--- config.mk ---
export PLATFORM = ihp-sg13g2
export DESIGN_NAME = clint_timer_ctrl
export DESIGN_NICKNAME = d
export VERILOG_FILES = /design/src/rtl/clint_timer_ctrl.sv
export SDC_FILE = /design/constraint.sdc
export NUM_CORES = 1
export LEC_CHECK = 0
export ABC_AREA = 0
export BUFFER_PORTS_ARGS = -buffer_cell sg13g2_buf_2
export CORE_ASPECT_RATIO = 1.5
export CORE_MARGIN = 20
export CORE_UTILIZATION = 60
export DETAILED_ROUTE_END_ITERATION = 16
export GPL_ROUTABILITY_DRIVEN = 0
export PLACE_DENSITY = 0.93
export SETUP_SLACK_MARGIN = 0.02
export SYNTH_ARGS = -nofsm -noshare
export SYNTH_HDL_FRONTEND = slang
export SYNTH_SLANG_ARGS = --single-unit
--- constraint.sdc ---
create_clock -name clk -period 2.45 [get_ports clk]
set_input_delay 0.245 -clock clk [delete_from_list [all_inputs] [get_ports clk]]
set_output_delay 0.245 -clock clk [all_outputs]
set_load 0.02 [all_outputs]
--- src/rtl/clint_timer_ctrl.sv ---
// CLINT machine timer: prescaled 64-bit mtime, per-hart mtimecmp/mtip and msip registers.
// Optional macro CLINT_TIME_STOP_EN adds a time_stop input that freezes mtime and the prescaler.
module clint_timer_ctrl #(
  parameter int HART_NUM = 1,
  parameter int TICK_DIV = 100
) (
  input  logic                     clk,
  input  logic                     rst_n,
`ifdef CLINT_TIME_STOP_EN
  input  logic                     time_stop,
`endif
  input  logic                     mtime_wen,
  input  logic [HART_NUM-1:0]      mtimecmp_wen,
  input  logic [HART_NUM-1:0]      msip_wen,
  input  logic [63:0]              reg_wdata,
  output logic [63:0]              mtime,
  output logic [64*HART_NUM-1:0]   mtimecmp,
  output logic [HART_NUM-1:0]      msip,
  output logic [HART_NUM-1:0]      mtip
);

  localparam int            PW         = $clog2(TICK_DIV + 1);
  localparam logic [PW-1:0] PRESC_LAST = PW'(TICK_DIV - 1);
  localparam logic [PW-1:0] PRESC_ONE  = PW'(1);

  logic [PW-1:0] presc_r;
  logic [PW-1:0] presc_nxt_s;
  logic [63:0]   mtime_nxt_s;
  logic          tick_s;
  logic          run_s;

`ifdef CLINT_TIME_STOP_EN
  assign run_s = ~time_stop;
`else
  assign run_s = 1'b1;
`endif

  assign tick_s = (presc_r == PRESC_LAST);

  // Timebase next state: a software write wins over a tick and restarts the prescaler.
  always_comb begin
    presc_nxt_s = presc_r;
    mtime_nxt_s = mtime;
    if (mtime_wen) begin
      mtime_nxt_s = reg_wdata;
      presc_nxt_s = '0;
    end else if (run_s) begin
      if (tick_s) begin
        mtime_nxt_s = mtime + 64'd1;
        presc_nxt_s = '0;
      end else begin
        presc_nxt_s = presc_r + PRESC_ONE;
      end
    end else begin
      presc_nxt_s = presc_r;
      mtime_nxt_s = mtime;
    end
  end

  // State registers; mtip compares the current registered values, so it lags by one cycle.
  always_ff @(posedge clk) begin
    if (!rst_n) begin
      presc_r  <= '0;
      mtime    <= 64'd0;
      mtimecmp <= '1;
      msip     <= '0;
      mtip     <= '0;
    end else begin
      presc_r <= presc_nxt_s;
      mtime   <= mtime_nxt_s;
      for (int i = 0; i < HART_NUM; i++) begin
        if (mtimecmp_wen[i]) begin
          mtimecmp[64*i +: 64] <= reg_wdata;
        end
        // Odd harts take their msip bit from the upper word of the merged write bus.
        if (msip_wen[i]) begin
          msip[i] <= ((i % 2) == 1) ? reg_wdata[32] : reg_wdata[0];
        end
        mtip[i] <= (mtime >= mtimecmp[64*i +: 64]);
      end
    end
  end

endmodule

==> flow_summary.toml, run 1 <==
[sta]
rsz0062_at_grt = "false"
drv_fanout = 1
setup_viol = 0
max_freq_mhz = 461
fin_crit_sh_pct = 88.5
tightest_slew_ns = 0.387
finClkSkew_ns = 0.0227
min_period_ns = 2.17
hold_viol_final = 0
tns_ns = 0
slew_headroom_pct = 84.6
slew_violations = 0

[placement]
dp.cells = 1346
port_buffers = 198
place_hpwl_mm = 28.5

[logic_synthesis]
synth_top_area_share_pct = 44.5
yosysSeqAreaShare_pct = 44.5
synth_flop_cell = "dfrbpq_1"
synth_cell_types = 33
netlist_area_sq_um = 15100
syn_avg_cell_area_sq_um = 14.8
ys_ff_latch = 137
synthDominantAreaCellType = "dfrbpq_1"
yosysWarnings = 1
synth.area.top_cells = "dfrbpq_1 (44%), nand2b_1 (7.2%), xnor2_1 (5.5%)"
synth_cells = 1022

[layout]
area_delta_synth_final_pct = 27.4
drive_above_1_share_pct = 18.5
fin_nets = 1466
final_core_util_pct = 78.7
num_antenna_cells = 0
layoutNonFillerInstCount = 1404

[cts]
cts_tree = "done"
cts_resized = 0
clk-insertion-delay-late_ns = 0.37
cts_buffers = 49
postCtsSetupBuffers = 0
clkTransAtPathRegs_ns = 0.03
cts_root_buf = "buf_8"
ctsHoldBuffers = 0
cts_sinks = 137
cts_buffer_depth = 3
htree_levels = 5

[power_and_ir_drop]
switching_power_w = 0.00131
comb_power_share_pct = 9.3
pwr-share-clk_pct = 42.1
power_density_nw_per_um2 = 344
peakVddDrop_mv = 7.91
p_int_w = 0.00530
seq_power_share_pct = 48.7
swShare_pct = 19.8
leakage_nw = 461
power.total_w = 0.00661

[global_routing]
grt_max_degree = 17
grt_pass1_vias = 7829
grt_use_total_pct = 12.3
antenna_found_initial = 0
grt_overflow = 0
grt_pass1_wl_mm = 55.2

[setup_path]
rr_endpoint = "mtime[62]$_SDFFE_PN0P_"
worstSetupStartpointType = "flip-flop"
cp_cell_sequence = "and4_2 -> nand4_1 -> nor4_2 -> nand4_1 -> nor3_2 -> nand4_1 -> xor2_1 -> a21oi_2"
setup.worst_path.class = "flip-flop to flip-flop"
path_max_fanout = 7
critPathRequiredTime_ns = 2.70
timing.critical_path.mode_cell = "nand4_1"
cp-end-kind = "flip-flop"
ff2ff_path_depth = 8
arrival_ns = 2.42
reg2reg_slack_ns = 0.28
r2r_start = "mtime[16]$_SDFFE_PN0P_"
cpPeakStageDelay_ns = 0.35
crit_slowest_cell = "nand4_1"

[run_status]
violations = "fanout limit"
status = "complete, but fails checks"

[route]
post_drt_via_cell_ratio = 5.79
num_vias = 8134
antenna_left = 0
wl_mm = 36.8
drt_iter0_markers = 636
drt-pass1-iter-count = 5
drc = 0
wl_per_cell_um = 26.2

[floorplanning]
initial_core_util_pct = 61.8
die_width_um = 169
die_area_sq_um = 39700
tapCellCount = 0
coreArea_sq_um = 24400
die_h_um = 234
rows = 50
io_pins = 199

[hold_path]
min_from = "reg_wdata[3]"
whs_path_depth = 3
min_path_type = "input port to flip-flop"
hold_path_end = "mtime[3]$_SDFFE_PN0P_"

[job]
maxCapViolations = 0
[worst max-delay path, delay by kind of cell, from the launching register on]
| family | cells | cell delay (ns) |
|---|---|---|
| AO/OA/AOI/OAI | 1 | 0.08 |
| XOR/XNOR | 1 | 0.14 |
| flip-flops | 1 | 0.25 |
| AND/OR/NAND/NOR | 6 | 1.58 |
[Yosys cell counts, types with 11 or more instances]
| cell type | instances |
|---|---|
| dfrbpq_1 | 137 |
| nand2b_1 | 119 |
| a21oi_1 | 65 |
| buf_2 | 11 |
| nor2b_1 | 45 |
| xnor2_1 | 57 |
| buf_4 | 12 |
| xor2_1 | 30 |
| nor4_1 | 11 |
| nand2_1 | 111 |
| o21ai_1 | 64 |
| and2_1 | 22 |
| nand3_1 | 91 |
| inv_1 | 33 |
| nor2_1 | 81 |
| nand4_1 | 27 |
| buf_1 | 46 |
[cell type report]
type,count,area [sq um]
Inverter,33,180
Clock buffer,49,1500
Sequential cell,137,6710
Tie cell,137,994
Multi-Input combinational cell,780,7530
Timing Repair Buffer,259,2240
Clock inverter,9,49.0
Fill cell,1022,5190
[cells by family (layout without fill, tap and decap cells)]
kind of cell	count (synthesis)	count (layout)	share of synthesized area [%]
XOR/XNOR	87	87	8.37
multiplexers	2	2	0.241
flip-flops	137	137	44.5
AO/OA/AOI/OAI	145	145	9.14
AND/OR/NAND/NOR	546	546	32.2
buffers and inverters	104	350	5.53
other	1	137	0.0481
[power by group through the flow]
| stage | Sequential (W) | Clock [W] | Combinational [W] |
|---|---|---|---|
| 6_report | 0.00322 | 0.00278 | 0.000612 |
| 3_5_place_dp | 0.00323 | 0 | 0.000598 |
| 3_3_place_gp | 0.00323 | 0 | 0.000585 |
| 5_1_grt | 0.00323 | 0.00289 | 0.000668 |
| 2_1_floorplan | 0.00326 | 0 | 0.000327 |
| 4_1_cts | 0.00322 | 0.00278 | 0.000607 |
[state kept, by name, indices dropped and copies added (netlist names)]
name	count
mtime	64
mtimecmp	64
presc_r	7
msip	1
mtip	1
[cell usage in the layout, fill, tap and decap left out, drive strengths merged]
master and n:
nand4 27, and2 22, mux2 2, a21oi 66, o21ai 64, inv 42, a21o 5, xor2 30
buf 308, or4 1, and3 8, and4 10, nor2b 45, dfrbpq 137, nand3b 2, or2 1
a221oi 6, nand2 111, nand3 91, nor4 16, a22oi 4, nor2 81, xnor2 57, tiehi 137
nand2b 119, nor3 12
[how the worst max path moves through the flow]
| stage | to | slack (ns) | startpoint | cells past startpoint |
|---|---|---|---|---|
| 6_report | mtime[62]$_SDFFE_PN0P_ | 0.28 | mtime[16]$_SDFFE_PN0P_ | 8 |
| 5_1_grt | mtime[62]$_SDFFE_PN0P_ | 0.20 | mtime[15]$_SDFFE_PN0P_ | 8 |
| 4_1_cts | mtime[62]$_SDFFE_PN0P_ | 0.31 | mtime[15]$_SDFFE_PN0P_ | 8 |
| 3_5_place_dp | mtime[62]$_SDFFE_PN0P_ | 0.35 | mtime[15]$_SDFFE_PN0P_ | 8 |
| 3_3_place_gp | mtime[62]$_SDFFE_PN0P_ | 0.39 | mtime[15]$_SDFFE_PN0P_ | 8 |
| 2_1_floorplan | mtime[62]$_SDFFE_PN0P_ | 0.67 | mtime[16]$_SDFFE_PN0P_ | 10 |
[metal layers]
metal   global-route usage [%]  wire length (um)
Metal2                    33.5             19700
Metal5                       0                 0
Metal3                    17.1             14800
Metal4                   0.587              2220
[through the flow]
step	setup WS [ns]	hold WS [ns]	instance area (sq um)
after floorplan	0.674	0.264	16100
after global placement	0.394	0.280	17700
after detailed placement	0.349	0.285	17700
after CTS	0.309	0.0369	19200
after global routing	0.198	0.0244	19200
final	0.282	0.0588	19200
Power figures use the tool's default switching activity.
==> inputs of run 2 (changes only) <==
--- a/config.mk
+++ b/config.mk
@@ -9,10 +9,10 @@
 export BUFFER_PORTS_ARGS = -buffer_cell sg13g2_buf_2
 export CORE_ASPECT_RATIO = 1.5
 export CORE_MARGIN = 20
-export CORE_UTILIZATION = 60
+export CORE_UTILIZATION = 56
 export DETAILED_ROUTE_END_ITERATION = 16
 export GPL_ROUTABILITY_DRIVEN = 0
-export PLACE_DENSITY = 0.93
+export PLACE_DENSITY = 0.88
 export SETUP_SLACK_MARGIN = 0.02
 export SYNTH_ARGS = -nofsm -noshare
 export SYNTH_HDL_FRONTEND = slang
==> constraint.sdc (replaced) <==
create_clock -name clk -period 2.3 [get_ports clk]
set_input_delay 0.23 -clock clk [delete_from_list [all_inputs] [get_ports clk]]
set_output_delay 0.23 -clock clk [all_outputs]
set_load 0.02 [all_outputs]
==> run 2 against run 1 <==
Against the previous run: the run still ends with fanout limit unresolved; sequential cell count unchanged; core utilization decreased by 5.3 points; fmax up 6.7%; total power up 6.4%.
==> flow_summary.toml, run 2 (synthesis gave the netlist of run 1 again) <==
[cts]
ctsHoldBuffers = 0
clk-insertion-delay-late_ns = 0.37
postCtsSetupBuffers = 0
htree_levels = 5
clkTransAtPathRegs_ns = 0.03
cts_root_buf = "buf_8"
cts_resized = 0
cts_sinks = 137
cts_buffers = 49
cts_tree = "done"
cts_buffer_depth = 3

[sta]
rsz0062_at_grt = "false"
tns_ns = 0
finClkSkew_ns = 0.0151
hold_viol_final = 0
fin_crit_sh_pct = 88.4
max_freq_mhz = 492
min_period_ns = 2.03
drv_fanout = 1
slew_headroom_pct = 84.2
tightest_slew_ns = 0.397
setup_viol = 0
slew_violations = 0

[power_and_ir_drop]
power_density_nw_per_um2 = 365
peakVddDrop_mv = 6.96
leakage_nw = 559

[global_routing]
grt_use_total_pct = 11.4
antenna_found_initial = 0
grt_max_degree = 17
grt_overflow = 0
grt_pass1_wl_mm = 54.9
grt_pass1_vias = 7868

[floorplanning]
die_h_um = 241
io_pins = 199
rows = 52
die_area_sq_um = 41900
tapCellCount = 0
initial_core_util_pct = 57.5
coreArea_sq_um = 26200
die_width_um = 174

[route]
wl_per_cell_um = 25.3
post_drt_via_cell_ratio = 5.65
antenna_left = 0
drc = 0
drt_iter0_markers = 578
wl_metal2_mm = 19.7
wl_metal4_mm = 2.07
wl_mm = 35.6
num_vias = 7972
drt-pass1-iter-count = 4
route.metal3.wl_mm = 13.9

[setup_path]
arrival_ns = 2.27
setup.worst_path.class = "flip-flop to flip-flop"
path_max_fanout = 8
worstSetupStartpointType = "flip-flop"
reg2reg_slack_ns = 0.27
cp-end-kind = "flip-flop"
critPathRequiredTime_ns = 2.54

[placement]
dpl-instance-area_sq_um = 17700
place_hpwl_mm = 28.0
port_buffers = 198

[layout]
mostFrequentLayoutCell = "buf_2"
num_antenna_cells = 0
fin_nets = 1473
final_area_sq_um = 19300
area_delta_synth_final_pct = 27.7
layout_common_cells = "buf_2 (198), dfrbpq_1 (137), tiehi (137)"
reg_top3 = "mtime (64), mtimecmp (64), presc_r (7)"
drive_above_1_share_pct = 18.4
fillers = 1234

[run_status]
violations = "fanout limit"
status = "complete, but fails checks"

[hold_path]
min_path_type = "input port to flip-flop"

[job]
maxCapViolations = 0
## run 2: cell types whose count changed in the layout (fill, tap and decap cells not counted), sizes merged
| cell | change |
|---|---|
| buf | +7 |
## run 2: path summary, 6_finish.rpt
kind	startpoint	endpoint	cells after the start
setup / recovery	mtime[15]$_SDFFE_PN0P_	mtime[62]$_SDFFE_PN0P_	8
hold / removal	reg_wdata[14]	mtime[14]$_SDFFE_PN0P_	3
hold reg to reg	presc_r[0]$_SDFF_PP0_	presc_r[0]$_SDFF_PP0_	1
setup reg to reg	mtime[15]$_SDFFE_PN0P_	mtime[62]$_SDFFE_PN0P_	8
## run 2: where the power goes
group	switching [W]	internal (W)	total, W
Combinational	0.000371	0.000275	0.000646
Clock	0.000885	0.00207	0.00296
Sequential	0.000126	0.00330	0.00343
Total	0.00138	0.00565	0.00703
## run 2: final cells by class
type | instances | area, sq um | area share [%]
Clock buffer | 49 | 1500 | 7.81
Clock inverter | 9 | 49.0 | 0.254
Inverter | 33 | 180 | 0.932
Multi-Input combinational cell | 780 | 7530 | 39.1
Sequential cell | 137 | 6710 | 34.8
Tie cell | 137 | 994 | 5.16
Timing Repair Buffer | 266 | 2300 | 11.9
## run 2: per-layer routing
metal	track usage [%]	part of all wire (%)
Metal5	0	0
Metal4	0.379	5.8
Metal3	15.7	39
Metal2	31.7	55
## run 2: critical path, cell delays in order (launching register included)
cell and delay [ns]:
dfrbpq_1 0.27, and4_2 0.24, nand4_1 0.31, nor4_2 0.25, nand4_1 0.24, nor3_2 0.20
nand4_1 0.18, xor2_1 0.14, a21oi_2 0.08
## run 2: stage by stage
stage	hold WS [ns]	power, W	instances	setup slack (ns)	util [%]
floorplan	0.264	0.00382	1158	0.524	-
global placement	0.275	0.00407	1353	0.413	67.5
detailed placement	0.285	0.00408	1353	0.340	67.5
CTS	0.0357	0.00704	1411	0.295	73.5
global route	0.00972	0.00724	1411	0.0629	73.5
finish	0.0510	0.00703	1411	0.268	73.5
